--- src/rtl/load_store_unit.sv ---
// load_store_unit
//
// Sequential load/store unit between execute and writeback. It takes one
// memory instruction at a time, forms the effective address, checks
// alignment, and runs a req/gnt/rvalid handshake with the data memory.
// Load results are extended and returned with the destination register.
//
// Ports:
//   clk_i, rst_i            clock, synchronous active-high reset
//   req_valid_i/req_ready_o request handshake from execute
//   mem_op_i                {store, unsigned, size[1:0]}
//   base_i, imm_i, wdata_i  rs1, offset, rs2
//   rd_i, kill_i            load destination, pipeline flush
//   rsp_*                   one-cycle response to writeback
//   misalign_o, fault_o     exceptions, qualified by rsp_valid_o
//   fault_addr_o            effective address of the operation
//   dmem_*                  data memory request/grant/response
//   busy_o                  high whenever the unit is not idle
module load_store_unit #(
  parameter int XLEN = 32,
  parameter int RD_W = 5
) (
  input  logic              clk_i,
  input  logic              rst_i,
  input  logic              req_valid_i,
  output logic              req_ready_o,
  input  logic [3:0]        mem_op_i,
  input  logic [XLEN-1:0]   base_i,
  input  logic [XLEN-1:0]   imm_i,
  input  logic [XLEN-1:0]   wdata_i,
  input  logic [RD_W-1:0]   rd_i,
  input  logic              kill_i,
  output logic              rsp_valid_o,
  output logic              rsp_we_o,
  output logic [RD_W-1:0]   rsp_rd_o,
  output logic [XLEN-1:0]   rsp_data_o,
  output logic              misalign_o,
  output logic              fault_o,
  output logic [XLEN-1:0]   fault_addr_o,
  output logic              dmem_req_o,
  input  logic              dmem_gnt_i,
  output logic              dmem_we_o,
  output logic [XLEN-1:0]   dmem_addr_o,
  output logic [XLEN/8-1:0] dmem_be_o,
  output logic [XLEN-1:0]   dmem_wdata_o,
  input  logic              dmem_rvalid_i,
  input  logic [XLEN-1:0]   dmem_rdata_i,
  input  logic              dmem_err_i,
  output logic              busy_o
);

  localparam int BW = XLEN / 8;
  localparam int OW = $clog2(BW);

  typedef enum logic [2:0] {IDLE, REQ, WAIT, DRAIN, RESP} state_t;

  state_t state_q, state_d;

  logic [XLEN-1:0] ea_q;
  logic [BW-1:0]   be_q;
  logic [XLEN-1:0] wdata_q;
  logic            store_q;
  logic            uns_q;
  logic [1:0]      size_q;
  logic [RD_W-1:0] rd_q;
  logic            mis_q;
  logic            fault_q;
  logic [XLEN-1:0] rdata_q;

  // Request-side decode, evaluated on the incoming operands in IDLE.
  logic [XLEN-1:0] ea;
  logic [1:0]      size_in;
  logic [OW-1:0]   off_in;
  logic [2:0]      amask;
  logic            misalign_in;
  logic [BW-1:0]   be_base;
  logic [BW-1:0]   be_in;
  logic [XLEN-1:0] wdata_rep;

  assign ea      = base_i + imm_i;
  assign size_in = mem_op_i[1:0];
  assign off_in  = ea[OW-1:0];
  assign be_in   = be_base << off_in;

  // Size-dependent alignment mask, byte-enable pattern and store lane
  // replication. A double access on a 32-bit datapath is reported as
  // misaligned so it never reaches memory.
  always_comb begin
    amask     = 3'b111;
    be_base   = '1;
    wdata_rep = wdata_i;
    case (size_in)
      2'd0: begin
        amask     = 3'b000;
        be_base   = BW'(8'h01);
        wdata_rep = {BW{wdata_i[7:0]}};
      end
      2'd1: begin
        amask     = 3'b001;
        be_base   = BW'(8'h03);
        wdata_rep = {(XLEN/16){wdata_i[15:0]}};
      end
      2'd2: begin
        amask     = 3'b011;
        be_base   = BW'(8'h0F);
        wdata_rep = {(XLEN/32){wdata_i[31:0]}};
      end
      default: begin
        amask     = 3'b111;
        be_base   = '1;
        wdata_rep = wdata_i;
      end
    endcase
    misalign_in = ((ea[2:0] & amask) != 3'b000) ||
                  ((size_in == 2'b11) && (XLEN == 32));
  end

  // Load-side extraction: shift the addressed lane down, keep 2^size bytes,
  // then fill the upper bits with the sign bit for signed loads.
  logic [XLEN-1:0] shifted;
  logic [XLEN-1:0] keep_mask;
  logic            sign_bit;
  logic [XLEN-1:0] load_ext;

  assign shifted = dmem_rdata_i >> {ea_q[OW-1:0], 3'b000};

  always_comb begin
    keep_mask = '1;
    sign_bit  = 1'b0;
    case (size_q)
      2'd0: begin
        keep_mask = XLEN'(64'hFF);
        sign_bit  = shifted[7];
      end
      2'd1: begin
        keep_mask = XLEN'(64'hFFFF);
        sign_bit  = shifted[15];
      end
      2'd2: begin
        keep_mask = XLEN'(64'hFFFF_FFFF);
        sign_bit  = shifted[31];
      end
      default: begin
        keep_mask = '1;
        sign_bit  = 1'b0;
      end
    endcase
    load_ext = (shifted & keep_mask) |
               ({XLEN{sign_bit & ~uns_q}} & ~keep_mask);
  end

  // State register.
  always_ff @(posedge clk_i) begin
    if (rst_i) state_q <= IDLE;
    else       state_q <= state_d;
  end

  // Next-state logic. A kill that coincides with a grant still leaves a
  // response outstanding, so the unit must drain it before going idle.
  always_comb begin
    state_d = state_q;
    case (state_q)
      IDLE: begin
        if (req_valid_i && !kill_i) state_d = misalign_in ? RESP : REQ;
      end
      REQ: begin
        if (dmem_gnt_i)  state_d = kill_i ? DRAIN : WAIT;
        else if (kill_i) state_d = IDLE;
      end
      WAIT: begin
        if (dmem_rvalid_i) state_d = kill_i ? IDLE : RESP;
        else if (kill_i)   state_d = DRAIN;
      end
      DRAIN: begin
        if (dmem_rvalid_i) state_d = IDLE;
      end
      RESP:    state_d = IDLE;
      default: state_d = IDLE;
    endcase
  end

  // Operation and response registers. Request fields are captured on
  // acceptance and hold steady through the grant stall; the memory result
  // is captured only on the response that completes the operation.
  always_ff @(posedge clk_i) begin
    if (rst_i) begin
      ea_q    <= '0;
      be_q    <= '0;
      wdata_q <= '0;
      store_q <= 1'b0;
      uns_q   <= 1'b0;
      size_q  <= 2'd0;
      rd_q    <= '0;
      mis_q   <= 1'b0;
      fault_q <= 1'b0;
      rdata_q <= '0;
    end else begin
      if (state_q == IDLE && req_valid_i && !kill_i) begin
        ea_q    <= ea;
        be_q    <= be_in;
        wdata_q <= wdata_rep;
        store_q <= mem_op_i[3];
        uns_q   <= mem_op_i[2];
        size_q  <= size_in;
        rd_q    <= rd_i;
        mis_q   <= misalign_in;
        fault_q <= 1'b0;
        rdata_q <= '0;
      end
      if (state_q == WAIT && dmem_rvalid_i) begin
        fault_q <= dmem_err_i;
        rdata_q <= load_ext;
      end
    end
  end

  assign req_ready_o  = (state_q == IDLE);
  assign busy_o       = (state_q != IDLE);
  assign dmem_req_o   = (state_q == REQ);
  assign dmem_we_o    = (state_q == REQ) && store_q;
  assign dmem_addr_o  = {ea_q[XLEN-1:OW], {OW{1'b0}}};
  assign dmem_be_o    = be_q;
  assign dmem_wdata_o = wdata_q;
  assign rsp_valid_o  = (state_q == RESP);
  assign rsp_we_o     = (state_q == RESP) && !store_q && !mis_q && !fault_q;
  assign misalign_o   = (state_q == RESP) && mis_q;
  assign fault_o      = (state_q == RESP) && fault_q;
  assign rsp_data_o   = rsp_we_o ? rdata_q : '0;
  assign rsp_rd_o     = rd_q;
  assign fault_addr_o = ea_q;

endmodule

--- config.mk ---
export PLATFORM = ihp-sg13g2
export DESIGN_NAME = load_store_unit
export DESIGN_NICKNAME = d
export VERILOG_FILES = /design/src/rtl/load_store_unit.sv
export SDC_FILE = /design/constraint.sdc
export NUM_CORES = 1
export LEC_CHECK = 0
export BUFFER_PORTS_ARGS = -buffer_cell sg13g2_buf_4
export CAP_MARGIN = 15
export CORE_MARGIN = 20
export CORE_UTILIZATION = 45
export DETAILED_ROUTE_END_ITERATION = 12
export PLACE_DENSITY = 0.71
export SLEW_MARGIN = 20
export SYNTH_ARGS = -nofsm -noshare
export SYNTH_HDL_FRONTEND = slang
export SYNTH_SLANG_ARGS = --single-unit
--- constraint.sdc ---
create_clock -name clk_i -period 3.78 [get_ports clk_i]
set_input_delay 0.378 -clock clk_i [delete_from_list [all_inputs] [get_ports clk_i]]
set_output_delay 0.378 -clock clk_i [all_outputs]
set_load 0.02 [all_outputs]
======== After elaboration in Yosys (flattened, before gate mapping) ========
Index checks and enable logic that the tools add are counted.
word-level totals
  flip-flop bits (word level) ............. 114
  output and inout bits ................... 145
  word-level logic and storage cells ...... 76
cells by class
  $add $sub $neg .......................... 1
  equal/unequal tests ..................... 13
  shift-type cells ........................ 2
  muxes and demuxes ....................... 20
  bitwise logic cells ..................... 7
  reduce and logical (&&, ||, !) cells .... 22
operators with widths
  cell                                                                   count
  32-bit case mux with 2 select lines                                    2
  32-bit two-way mux                                                     3
  32-bit AND                                                             2
  32-bit adder                                                           1
  32-bit inverter                                                        1
  32-bit bitwise OR                                                      1
  32-bit by 5-bit >> shifter with 32-bit output                          1
  3-bit two-way mux                                                      8
  3-bit case mux with 4 select lines                                     1
  1-bit logical AND                                                      10
  3-bit case mux with 3 select lines                                     1
  4-bit case mux with 2 select lines                                     1
  2-bit equality test, second input constant                             3
  3-bit by 2-bit equality test with 1-bit output, second input constant  2
  3-bit nonzero test                                                     2
  2-bit by 1-bit equality test with 1-bit output, second input constant  2
  1-bit logical NOT                                                      4
  2-bit logical NOT                                                      2
  4-bit AND reduction                                                    1
  4-bit by 2-bit << shifter with 4-bit output                            1
  3-bit AND                                                              1
  3-bit by 1-bit equality test with 1-bit output, second input constant  1
  3-bit equality test, second input constant                             1
  3-bit logical NOT                                                      1
  other kinds (10)                                                       12

======== Depth between registers and ports, before layout ========
Gate-level depths: netlist of the first run.
  word-level depth ........................ 8
  mapped depth ............................ 13

======== Least setup slack after synthesis of the first run ========
Ideal clock, no wire load.
  path type ............................... input-to-reg
  start point ............................. input port base_i[0]
  end point ............................... register ea_q[31] (netlist: fault_addr_o[31])
  arrival ................................. 1.986 ns
  setup slack ............................. 1.666 ns
  stages on the path ...................... 13
  buffers on the path ..................... 1
  cells stage by stage .................... buf_8 > a22oi_1 > o21ai_1 > nand4_1 > and3_1 > a21o_1 > o21ai_1 > nor3_2 > o21ai_1 > nand4_1 > a22oi_1 > mux2_1 > o21ai_1
on the way
  word-level cells in the longest chain between the ends .. 1
ends and longest elaborated chain
  what                  line  text
  start, declared       28    input logic [XLEN-1:0] base_i,
  32-bit adder          80    assign ea = base_i + imm_i;
  end signal, assigned  187   ea_q <= '0;
  end signal, assigned  199   ea_q <= ea;
  end, declared         59    logic [XLEN-1:0] ea_q;
No other way between the ends.
A chain may end at the register's enable or synchronous reset.

======== Worst setup path after layout of the first run ========
  start point ............................. register state_q[2]
  end point ............................... output port rsp_data_o[4]
on the way
  word-level cells in the longest chain between the ends .. 5
ends and longest elaborated chain
  what                            line  text
  start, declared                 57    state_t state_q, state_d;
  start signal, assigned          155   else state_q <= state_d;
  3-bit equality test             225   assign rsp_we_o = (state_q == RESP) && !store_q && !mis_q && !fault_q;
  1-bit logical AND (3 in a row)  225
  32-bit two-way mux              228   assign rsp_data_o = rsp_we_o ? rdata_q : '0;
  end, declared                   36    output logic [XLEN-1:0] rsp_data_o,
No other way between the ends.

==> results of run 1 <==
## cell type report
cell class	instances	area (um^2)	area share [%]
clock buffer	49	1500	7.26
sequential	114	5580	26.9
clock inverter	14	76.2	0.368
inverter	23	127	0.613
multi-input combinational	839	7830	37.8
tie	116	842	4.06
timing repair buffer	370	4760	23.0
## cells by family after synthesis
group | Yosys count | synth area share (%)
muxes | 18 | 2.25
AOI/OAI and AO/OA | 260 | 17.0
and+or+nand+nor | 500 | 28.5
other | 2 | 0.0999
buffers and inverters | 145 | 7.57
DFF | 114 | 38.4
xor gates and xnor gates | 61 | 6.09
## per-stage QoR
step                area, um^2  setup WS, ps  cells  hold slack [ps]  total power, mW
global route             20700          1020   1525              154             4.31
CTS                      20700          1220   1525              153             4.17
global placement         19100          1280   1462              289             2.39
finish                   20700          1300   1525              182             4.15
floorplan                15400          1670   1214              277             2.12
detailed placement       19100          1250   1462              294             2.40
## registers in the layout, indices dropped and copies added (netlist names)
name          flops
dmem_wdata_o     32
fault_addr_o     32
rdata_q          32
rsp_rd_o          5
dmem_be_o         4
state_q           3
size_q            2
fault_q           1
mis_q             1
store_q           1
uns_q             1
## report_power, final
part	internal, mW	total [mW]	switching [mW]
Clock	1.26	1.76	0.498
Sequential	1.72	1.75	0.0340
Combinational	0.290	0.642	0.352
## path summary, 6_finish.rpt
path | startpoint | end | slack, ps | depth (start not counted)
worst max register to register | state_q[0]$_SDFFE_PP0P_ | fault_addr_o[3]$_SDFFE_PP0P_ | 1860 | 9
worst min-delay path | rst_i | rdata_q[7]$_SDFFE_PP0P_ | 180 | 2
worst min register to register | rdata_q[5]$_SDFFE_PP0P_ | rdata_q[5]$_SDFFE_PP0P_ | 300 | 2
worst max-delay path | state_q[2]$_SDFFE_PP0P_ | rsp_data_o[4] | 1300 | 9
## layer usage
metal   up-vias  GRT usage [%]  part of all wire, %
Metal5        -              0                    0
Metal4        0              0                  2.2
Metal3      159           17.6                   46
Metal2     3789           25.9                   52
Metal1     4482              -                    -
## placed cells by master, fill, tap and decap left out, types with 8 or more instances in the layout
cell,count
sg13g2_a21o_1,12
sg13g2_a21oi_1,153
sg13g2_a221oi_1,8
sg13g2_a22oi_1,15
sg13g2_and2_1,55
sg13g2_buf_1,84
sg13g2_buf_16,16
sg13g2_buf_4,286
sg13g2_buf_8,33
sg13g2_dfrbpq_1,114
sg13g2_inv_1,36
sg13g2_mux2_1,18
sg13g2_nand2_1,151
sg13g2_nand2b_1,9
sg13g2_nand3_1,64
sg13g2_nor2_1,117
sg13g2_nor2b_1,15
sg13g2_nor3_1,41
sg13g2_nor4_1,14
sg13g2_o21ai_1,72
sg13g2_or2_1,16
sg13g2_tiehi,114
sg13g2_xnor2_1,38
sg13g2_xor2_1,23
==> results.md, run 1 <==
* Most area-consuming cells after synthesis: sg13g2_dfrbpq_1 38%, sg13g2_a21oi_1 9.6%, sg13g2_nand2_1 7.5%, sg13g2_nor2_1 5.8%, sg13g2_buf_1 5.7%
* Post-synthesis cell count at 1100
* CTS sink count at 114
* Clk Latency, worst-skew pair at 370 ps
* Number of distinct library cells after synthesis at 34
* Initial DRC Count at 370
* CP delay by family, top: buffers and inverters
* Required time reported for the critical path endpoint at 3400 ps
* Dominant cell type by area after synthesis: sg13g2_dfrbpq_1
* Cell types with the highest counts after synthesis: 153 x sg13g2_a21oi_1, 151 x sg13g2_nand2_1, 117 x sg13g2_nor2_1
* Metal2 wire length at between 20000 and 25000 um
* Number of global-route vias before repair at around 8700
* Number of buffers created by CTS at between 40 and 50
* Wirelength, routed at 39100 um
* CP max FO at 8
* Number of nets in the layout at 1657
* Post-synthesis register bit count at around 110
* Area added between synthesis and finish at 42.7%
* Metal3 Routed Length at 18100 um
* Std-Cell Rows at 46
* Status: complete, but fails checks
* Via count of the routed design at about 8400
* Clk pin slew, worst setup/hold paths at about 20 ps
* Normalized max-slew margin at 82.0%
* GR Util All Layers at between 10% and 20%
* Max frequency at 0.404 GHz
* Global-route congestion overflow total at 0
* Die area at 48300 um^2
* Die Span X at 220 um
* Wire length of the first global-routing pass at between 50000 and 60000 um
* Count of final hold-check violations at 0
* Portion of synthesized cell area occupied by the leading cell type at 38.4%
* Mean routed wirelength per cell at between 20 and 30 um
* Top-level port count at 289
* Power density over the cells at 200 nW/um^2
* Detailed placer's ending HPWL at 32600 um
* Slew @ Worst Pin at 452 ps
* Antenna violations before repair at 0
* Main synth FF type: sg13g2_dfrbpq_1
* Critical path's most frequent cell: sg13g2_buf_1
* Maximum ir drop on the vdd rail at 8510 uV
* Element type at the critical path start: register
* Cell at the root of the clock tree: sg13g2_buf_8
* Number of antenna diodes at 0
* Post-synthesis area per instance at 13.2 um^2
* Dominant cell by count in the synthesized netlist: sg13g2_a21oi_1
* Fin. max-slew vios at 0
* H-tree depth at 5
* Number of hold-repair buffers added at the cts stage at 0
* Count of yosys warnings during synthesis at 1
* Remaining routing DRC violations at 0
* Max-fanout violation count at 1
* Finish-stage setup viols at 0
* Total buffers and inverters traversed by the critical path at 6
* Utilization of the core after routing at between 60% and 70%
* Port buffer count at around 290
* Setup_tns at 0 ps
* Floorplan core area at 31200 um^2
* CP max stage cell: sg13g2_nor4_1
* Routability Congestion at 0.601
* Initial Utilization at 46.5%
* Portion of the clock cycle consumed by the worst path in the final layout at about two thirds
* Unrepaired setup endpoints after global routing: no
* Fillers at 1666
* Worst Skew at 10.5 ps
* 1st-pass router iterations at 5
* Post CTS Setup Buffer Count at 0
* Element type at the critical path end: primary output
* Critical path class: reg2out
* Sequential fraction of the synthesis area at 38.4%
* Ratio of cells with drive above 1 in the final layout at 22.3%
* Critical Path Max Stage Delay at 370 ps
* Number of tap cells inserted at 0
* Maximum number of pins on one net before global-route repair at 17
* Post-route antenna net violation count at 0
* Post-layout min period at 2480 ps
* DR vias/cell at 5.53
* Worst hold path class: in2reg
* Failing checks: max-fanout violations
* Total of max-cap violations at 0
* Resized Gates After CTS at 0
* Area of the mapped netlist at approximately 15000 um^2
* Longest Clk Path Bufs at 3
* Die Ht at 220 um
* LEAKAGE at 805 nW
* Cells along the critical path: inv_1 -> nor3_1 -> inv_1 -> nor4_1 -> buf_1 -> buf_1 -> buf_1 -> and2_1 -> buf_4
* DR WL Metal4 at about 840 um
* TritonCTS clock tree: done
* Arrival time of data at the critical path endpoint at 2100 ps
No activity file was read; power rests on OpenSTA's default activity.
==> inputs of run 2 (changes only) <==
- ABC_AREA: default -> 1
- PLACE_DENSITY: 0.71 -> 0.76
- clock period: 3.78 -> 2.01 ns (I/O delays scaled with it)
==> results.md, run 2 <==
* Area added between synthesis and finish at 51.4% (was 42.7%)
* Most frequent standard cell in the layout excluding fill and tap cells: sg13g2_buf_4 (unchanged)
* Main synth FF type: sg13g2_dfrbpq_1 (unchanged)
* Finish-stage setup viols at 1 (was 0)
* Number of global-route vias before repair at 8190 (was 8690)
* Max-fanout violation count at 1 (unchanged)
* LEAKAGE at 680 nW (was 805 nW)
* Normalized max-slew margin at 85.7% (was 82.0%)
* Clk Latency, worst-skew pair at 360 ps (was 370 ps)
* Wire length of the first global-routing pass at 55300 um (was 59500 um)
* Post-layout instance count excluding filler cells at 1505 (was 1525)
* Reg-to-reg endpoint: dmem_wdata_o[17]$_SDFFE_PP0P_ (was fault_addr_o[3]$_SDFFE_PP0P_)
* Port buffer count at 286 (unchanged)
* Flip-flop and latch area at 5580 um^2 (unchanged)
* H-tree depth at 5 (unchanged)
* TritonCTS clock tree: done (unchanged)
* Global-route congestion overflow total at 0 (unchanged)
* Worst hold path class: in2reg (unchanged)
* Power density over the cells at 474 nW/um^2 (was 200 nW/um^2)
* Dominant cell type by area after synthesis: sg13g2_dfrbpq_1 (unchanged)
* Ratio of cells with drive above 1 in the final layout at 27.5% (was 22.3%)
* Post-layout min period at between 2000 and 2500 ps
* Critical path class: in2reg (was reg2out)
* DR vias/cell at 5.23 (was 5.53)
* Placed cell count at 1436 (was 1462)
* Area of the multi-input gates at 6610 um^2 (was 7830 um^2)
* Seq pwr share at 40.4% (was 42.1%)
* Failing checks: max-fanout violations, negative setup slack (was max-fanout violations)
* Die Span X at 212 um (was 220 um)
* Die area at 44900 um^2 (was 48300 um^2)
* Final WS setup at -1.38 ps (was 1300 ps)
* Total of max-cap violations at 0 (unchanged)
* Arrival time of data at the critical path endpoint at 2260 ps (was 2100 ps)
* Unrepaired setup endpoints after global routing: yes (was no)
* Number of tap cells inserted at 0 (unchanged)
* Remaining routing DRC violations at 0 (unchanged)
* Slew @ Worst Pin at 358 ps (was 452 ps)
* Cell-internal power at 7.09 mW (was 3.27 mW)
* Wirelength, routed at 36200 um (was 39100 um)
* Mean routed wirelength per cell at 24.1 um (was 25.6 um)
* Post-synthesis cell count at 1006 (was 1100)
* Number of antenna diodes at 0 (unchanged)
* Sequential fraction of the synthesis area at 42.0% (was 38.4%)
* Number of nets in the layout at 1637 (was 1657)
* Combinational share of power at 25.2% (was 15.5%)
* Detailed placer's ending HPWL at 30700 um (was 32600 um)
* Count of yosys warnings during synthesis at 1 (unchanged)
* Status: complete, but fails checks (unchanged)
* Std-Cell Rows at 44 (was 46)
* Portion of the clock cycle consumed by the worst path in the final layout at 100%
* Maximum ir drop on the vdd rail at 9830 uV (was 8510 uV)
* Number of buffers created by CTS at 49 (unchanged)
* Most area-consuming cells after synthesis: sg13g2_dfrbpq_1 42%, sg13g2_a21oi_1 11%, sg13g2_nand2_1 9.6%, sg13g2_o21ai_1 6.9%, sg13g2_buf_1 4.5% (was sg13g2_dfrbpq_1 38%, sg13g2_a21oi_1 9.6%, sg13g2_nand2_1 7.5%, sg13g2_nor2_1 5.8%, sg13g2_buf_1 5.7%)
* Antenna violations before repair at 0 (unchanged)
* Maximum number of pins on one net before global-route repair at 17 (unchanged)
* Reg2reg start: state_q[2]$_SDFFE_PP0P_ (was state_q[0]$_SDFFE_PP0P_)
* Depth of the worst register-to-register path at 10 (was 9)
* Via count of the routed design at 7872 (was 8430)
* Floorplan core area at 28500 um^2 (was 31200 um^2)
* Longest Clk Path Bufs at 3 (unchanged)
* Switching power share of the total at 25.7% (was 21.3%)
* Number of distinct library cells after synthesis at 27 (was 34)
* Routability Congestion at 0.605 (was 0.601)
* Portion of synthesized cell area occupied by the leading cell type at 42.0% (was 38.4%)
* Initial Utilization at 46.7% (was 46.5%)
* Cell types with the highest counts after synthesis: 176 x sg13g2_nand2_1, 162 x sg13g2_a21oi_1, 114 x sg13g2_dfrbpq_1 (was 153 x sg13g2_a21oi_1, 151 x sg13g2_nand2_1, 117 x sg13g2_nor2_1)
* Required time reported for the critical path endpoint at 2260 ps (was 3400 ps)
* CP max FO at 2 (was 8)
* CP max stage cell: sg13g2_xor2_1 (was sg13g2_nor4_1)
* Top-level port count at 289 (unchanged)
* Worst hold start: wdata_i[22] (was rst_i)
* Die Ht at 212 um (was 220 um)
* Dominant cell by count in the synthesized netlist: sg13g2_nand2_1 (was sg13g2_a21oi_1)
* Critical path's most frequent cell: sg13g2_nand2_2 (was sg13g2_buf_1)
* Setup_tns at -1.38 ps (was 0 ps)
* GR Util All Layers at 10.7% (about the same)
* Post-route antenna net violation count at 0 (unchanged)
* Fraction of power consumed by the clock network at 34.5% (was 42.4%)
* Element type at the critical path end: register (was primary output)
* Cell at the root of the clock tree: sg13g2_buf_8 (unchanged)
* Clk pin slew, worst setup/hold paths at 20 ps (about the same)
* Fillers at 1429 (was 1666)
* Max frequency at around 0.5 GHz
* Count of final hold-check violations at 0 (unchanged)
* 1st-pass router iterations at 5 (unchanged)
* CTS sink count at 114 (unchanged)
* Most frequent cells in the layout: 285 x sg13g2_buf_4, 176 x sg13g2_nand2_1, 162 x sg13g2_a21oi_1 (was 286 x sg13g2_buf_4, 153 x sg13g2_a21oi_1, 151 x sg13g2_nand2_1)
* Post-synthesis area per instance at 13.2 um^2 (about the same)
* Worst Skew at 3.06 ps (was 10.5 ps)
* Fin. max-slew vios at 0 (unchanged)
* Element type at the critical path start: primary input (was register)
* Post-synthesis register bit count at 114 (unchanged)
* Internal reg-to-reg setup slack at 170 ps (was 1860 ps)
* Area of the mapped netlist at 13300 um^2 (was 14500 um^2)
* Switching power of the nets at 2.46 mW (was 0.884 mW)
* Initial DRC Count at 388 (was 370)
* Critical Path Max Stage Delay at 160 ps (was 370 ps)
* Hold Crit Depth at 3 (was 2)
* WHS Endpoint: dmem_wdata_o[22]$_SDFFE_PP0P_ (was rdata_q[7]$_SDFFE_PP0P_)
-- run 2: worst max path at each step --
stage,start,endpoint,depth (start not counted)
floorplan,imm_i[1],fault_addr_o[31]$_SDFFE_PP0P_,34
global placement,imm_i[1],fault_addr_o[31]$_SDFFE_PP0P_,35
detailed placement,base_i[1],fault_addr_o[31]$_SDFFE_PP0P_,35
CTS,base_i[1],fault_addr_o[31]$_SDFFE_PP0P_,35
global route,imm_i[1],fault_addr_o[30]$_SDFFE_PP0P_,36
finish,imm_i[1],fault_addr_o[30]$_SDFFE_PP0P_,36
-- run 2: timing repair --
item,4_1_cts,5_1_grt
endpoints found under the setup margin,0,26
resized for setup,0,5
setup buffers,0,6
endpoints found under the hold margin,2,0
hold buffers,1,0
-- run 2: kinds of logic (layout without fill, tap and decap cells) --
logic type | Yosys count | in the layout | synth area share [%]
xor gates and xnor gates | 28 | 28 | 3.05
buffers and inverters | 165 | 550 | 8.29
DFF | 114 | 114 | 42.0
muxes | 7 | 7 | 0.954
AOI/OAI and AO/OA | 284 | 284 | 20.0
and+or+nand+nor | 406 | 406 | 25.6
other | 2 | 116 | 0.109
-- run 2: through the flow --
step                      power [mW]  worst slack (ps)  utilization [%]  hold WS, ps  cell area [um^2]
after floorplan                 5.16              -119                -          266             14100
after global placement          6.22              -235             64.8          279             18500
after detailed placement        6.26              -341             64.8          283             18500
after CTS                       9.58              40.0             70.4         8.26             20100
after global routing            9.97              -199             70.7         6.91             20100
final                           9.55             -1.38             70.7         33.4             20100
-- run 2: final cells by class --
type	instances	share of cell area (%)
clock buffers	49	7.47
clock inverters	14	0.378
inverters	79	2.14
multi-input cells	725	32.8
flip-flops and latches	114	27.7
tie cells	116	4.18
repair buffers	408	25.3
-- run 2: routing by layer --
| layer | GRT usage, % | vias to the layer above | routed length [um] |
|---|---|---|---|
| Metal3 | 16.8 | 131 | 15700 |
| Metal1 | - | 4225 | - |
| Metal5 | 0 | - | 6 |
| Metal2 | 27.2 | 3514 | 19600 |
| Metal4 | 0.109 | 2 | 905 |
-- run 2: power by group through the flow --
| stage | logic [mW] | registers (mW) | clock network (mW) |
|---|---|---|---|
| 2_1_floorplan | 1.20 | 3.96 | 0 |
| 3_3_place_gp | 2.35 | 3.87 | 0 |
| 3_5_place_dp | 2.38 | 3.88 | 0 |
| 4_1_cts | 2.40 | 3.86 | 3.33 |
| 5_1_grt | 2.62 | 3.90 | 3.45 |
| 6_report | 2.40 | 3.85 | 3.29 |
-- run 2: worst max-delay path: cells and delay by family --
| family | cells | cell delay (ps) |
|---|---|---|
| xor gates and xnor gates | 1 | 160 |
| buffers and inverters | 2 | 140 |
| and+or+nand+nor | 33 | 1790 |
==> inputs of run 3 (changes only) <==
- MAX_ROUTING_LAYER: default -> Metal4
==> results.md, run 3 (synthesis results as in run 2) <==
* Status: complete, but fails checks (unchanged)
* Failing checks: max-fanout violations (was max-fanout violations, negative setup slack)
* Worst hold path class: in2reg (unchanged)
* Clk Latency, worst-skew pair at 370 ps (was 360 ps)
* Critical path's most frequent cell: sg13g2_nand2_2 (unchanged)
* DR vias/cell at 5.23 (about the same)
* Internal reg-to-reg setup slack at 330 ps (was 170 ps)
* H-tree depth at 5 (unchanged)
* Antenna violations before repair at 0 (unchanged)
* Post-layout min period at 2000 ps (was 2010 ps)
* Placed cell count at 1436 (unchanged)
* Total chip power at 9.55 mW (about the same)
* Via count of the routed design at 7874 (was 7872)
* Routability Congestion at 0.759 (was 0.605)
* Wirelength, routed at 36400 um (was 36200 um)
* Die Ht at 212 um (unchanged)
* Number of antenna diodes at 0 (unchanged)
* Element type at the critical path start: primary input (unchanged)
* Fillers at 1429 (unchanged)
* Port buffer count at 286 (unchanged)
* Most frequent cells in the layout: 285 x sg13g2_buf_4, 175 x sg13g2_nand2_1, 162 x sg13g2_a21oi_1 (was 285 x sg13g2_buf_4, 176 x sg13g2_nand2_1, 162 x sg13g2_a21oi_1)
* Initial DRC Count at 431 (was 388)
* Detailed placer's ending HPWL at 30700 um (unchanged)
* Floorplan core area at 28500 um^2 (unchanged)
* Wire length of the first global-routing pass at 55400 um (was 55300 um)
* Max frequency at 0.499 GHz (was 0.497 GHz)
* LEAKAGE at 680 nW (about the same)
* Number of tap cells inserted at 0 (unchanged)
* Unrepaired setup endpoints after global routing: yes (unchanged)
* TritonCTS clock tree: done (unchanged)
* Required time reported for the critical path endpoint at 2260 ps (about the same)
* Post-layout instance count excluding filler cells at 1505 (unchanged)
* Number of global-route vias before repair at 8228 (was 8190)
* Number of nets in the layout at 1637 (unchanged)
* Number of buffers created by CTS at 49 (unchanged)
* Initial Utilization at 46.7% (unchanged)
* Top-level port count at 289 (unchanged)
* Die area at 44900 um^2 (unchanged)
* CP max FO at 2 (unchanged)
* Remaining routing DRC violations at 0 (unchanged)
* Finish-stage setup viols at 0 (was 1)
* Longest Clk Path Bufs at 3 (unchanged)
* CTS sink count at 114 (unchanged)
* Critical path class: in2reg (unchanged)
* Most frequent standard cell in the layout excluding fill and tap cells: sg13g2_buf_4 (unchanged)
* Arrival time of data at the critical path endpoint at 2250 ps (was 2260 ps)
* Ratio of cells with drive above 1 in the final layout at 27.6% (was 27.5%)
* Total of max-cap violations at 0 (unchanged)
* 1st-pass router iterations at 4 (was 5)
* Die Span X at 212 um (unchanged)
* GR Util All Layers at 14.9% (was 10.7%)
* Area of the multi-input gates at 6610 um^2 (about the same)
* Global-route congestion overflow total at 0 (unchanged)
* Maximum ir drop on the vdd rail at 9920 uV (was 9830 uV)
* Worst Skew at 4.52 ps (was 3.06 ps)
* Mean routed wirelength per cell at 24.2 um (was 24.1 um)
* Area of placed instances at 18500 um^2 (unchanged)
* Area added between synthesis and finish at 51.4% (about the same)
* Slew @ Worst Pin at 363 ps (was 358 ps)
* Portion of the clock cycle consumed by the worst path in the final layout at 99.6% (was 100%)
* Flip-flop and latch area at 5580 um^2 (unchanged)
* Count of final hold-check violations at 0 (unchanged)
* Critical Path Max Stage Delay at 160 ps (about the same)
* Maximum number of pins on one net before global-route repair at 17 (unchanged)
* Element type at the critical path end: register (unchanged)
* Std-Cell Rows at 44 (unchanged)
* Power density over the cells at 474 nW/um^2 (about the same)
* Cell at the root of the clock tree: sg13g2_buf_8 (unchanged)
* Fin. max-slew vios at 0 (unchanged)
* Cell area after layout at 20200 um^2 (was 20100 um^2)
* Normalized max-slew margin at 85.5% (was 85.7%)
* Post-route antenna net violation count at 0 (unchanged)
* Clk pin slew, worst setup/hold paths at 20 ps (about the same)
* Max-fanout violation count at 1 (unchanged)
* CP max stage cell: sg13g2_xor2_1 (unchanged)
run 3: cell type report:
cell class,count,area share (%)
Clock buffer,49,7.46
Clock inverter,14,0.378
Inverter,79,2.15
Multi-Input combinational cell,725,32.8
Sequential cell,114,27.7
Tie cell,116,4.18
Timing Repair Buffer,408,25.3
run 3: worst paths after layout:
path                                   end  cells past startpoint                    startpoint
max          fault_addr_o[30]$_SDFFE_PP0P_                     36                      imm_i[1]
min          dmem_wdata_o[21]$_SDFFE_PP0P_                      3                   wdata_i[21]
max reg2reg   fault_addr_o[8]$_SDFFE_PP0P_                     10       state_q[2]$_SDFFE_PP0P_
min reg2reg   dmem_wdata_o[1]$_SDFFE_PP0P_                      2  dmem_wdata_o[1]$_SDFFE_PP0P_
run 3: metal layers:
metal   share of wire, %  global-route usage [%]  wire [um]  vias to the layer above
Metal1                 -                       -          -                     4222
Metal2                54                    27.3      19500                     3485
Metal3                43                    16.8      15700                      167
Metal4               3.2                   0.109       1170                        0
Metal5                 0                       -          0                        -
run 3: per-stage QoR:
stage	utilization [%]	setup slack [ps]	hold WS (ps)	setup TNS, ps
floorplan	-	-119	266	-238
global placement	64.8	-235	279	-933
detailed placement	64.8	-341	283	-1510
CTS	70.4	40.0	8.26	0
global route	70.7	-200	9.05	-728
finish	70.7	7.16	31.1	0
run 3: worst max-delay path, delay by kind of cell:
kind	cells	cell delay (ps)
AND/OR/NAND/NOR	33	1770
XOR/XNOR	1	160
buffers and inverters	2	140
run 3: power by group:
part           switching, mW  internal, mW  total [mW]
clock network          0.920          2.37        3.29
logic                   1.34          1.07        2.40
registers              0.205          3.65        3.85
run 3: timing repair:
action                                 in CTS  in global routing
endpoints found under the hold margin       2                  0
hold buffers                                1                  0
setup endpoints to repair                   0                 26
setup buffers                               0                  6
resized for setup                           0                  7
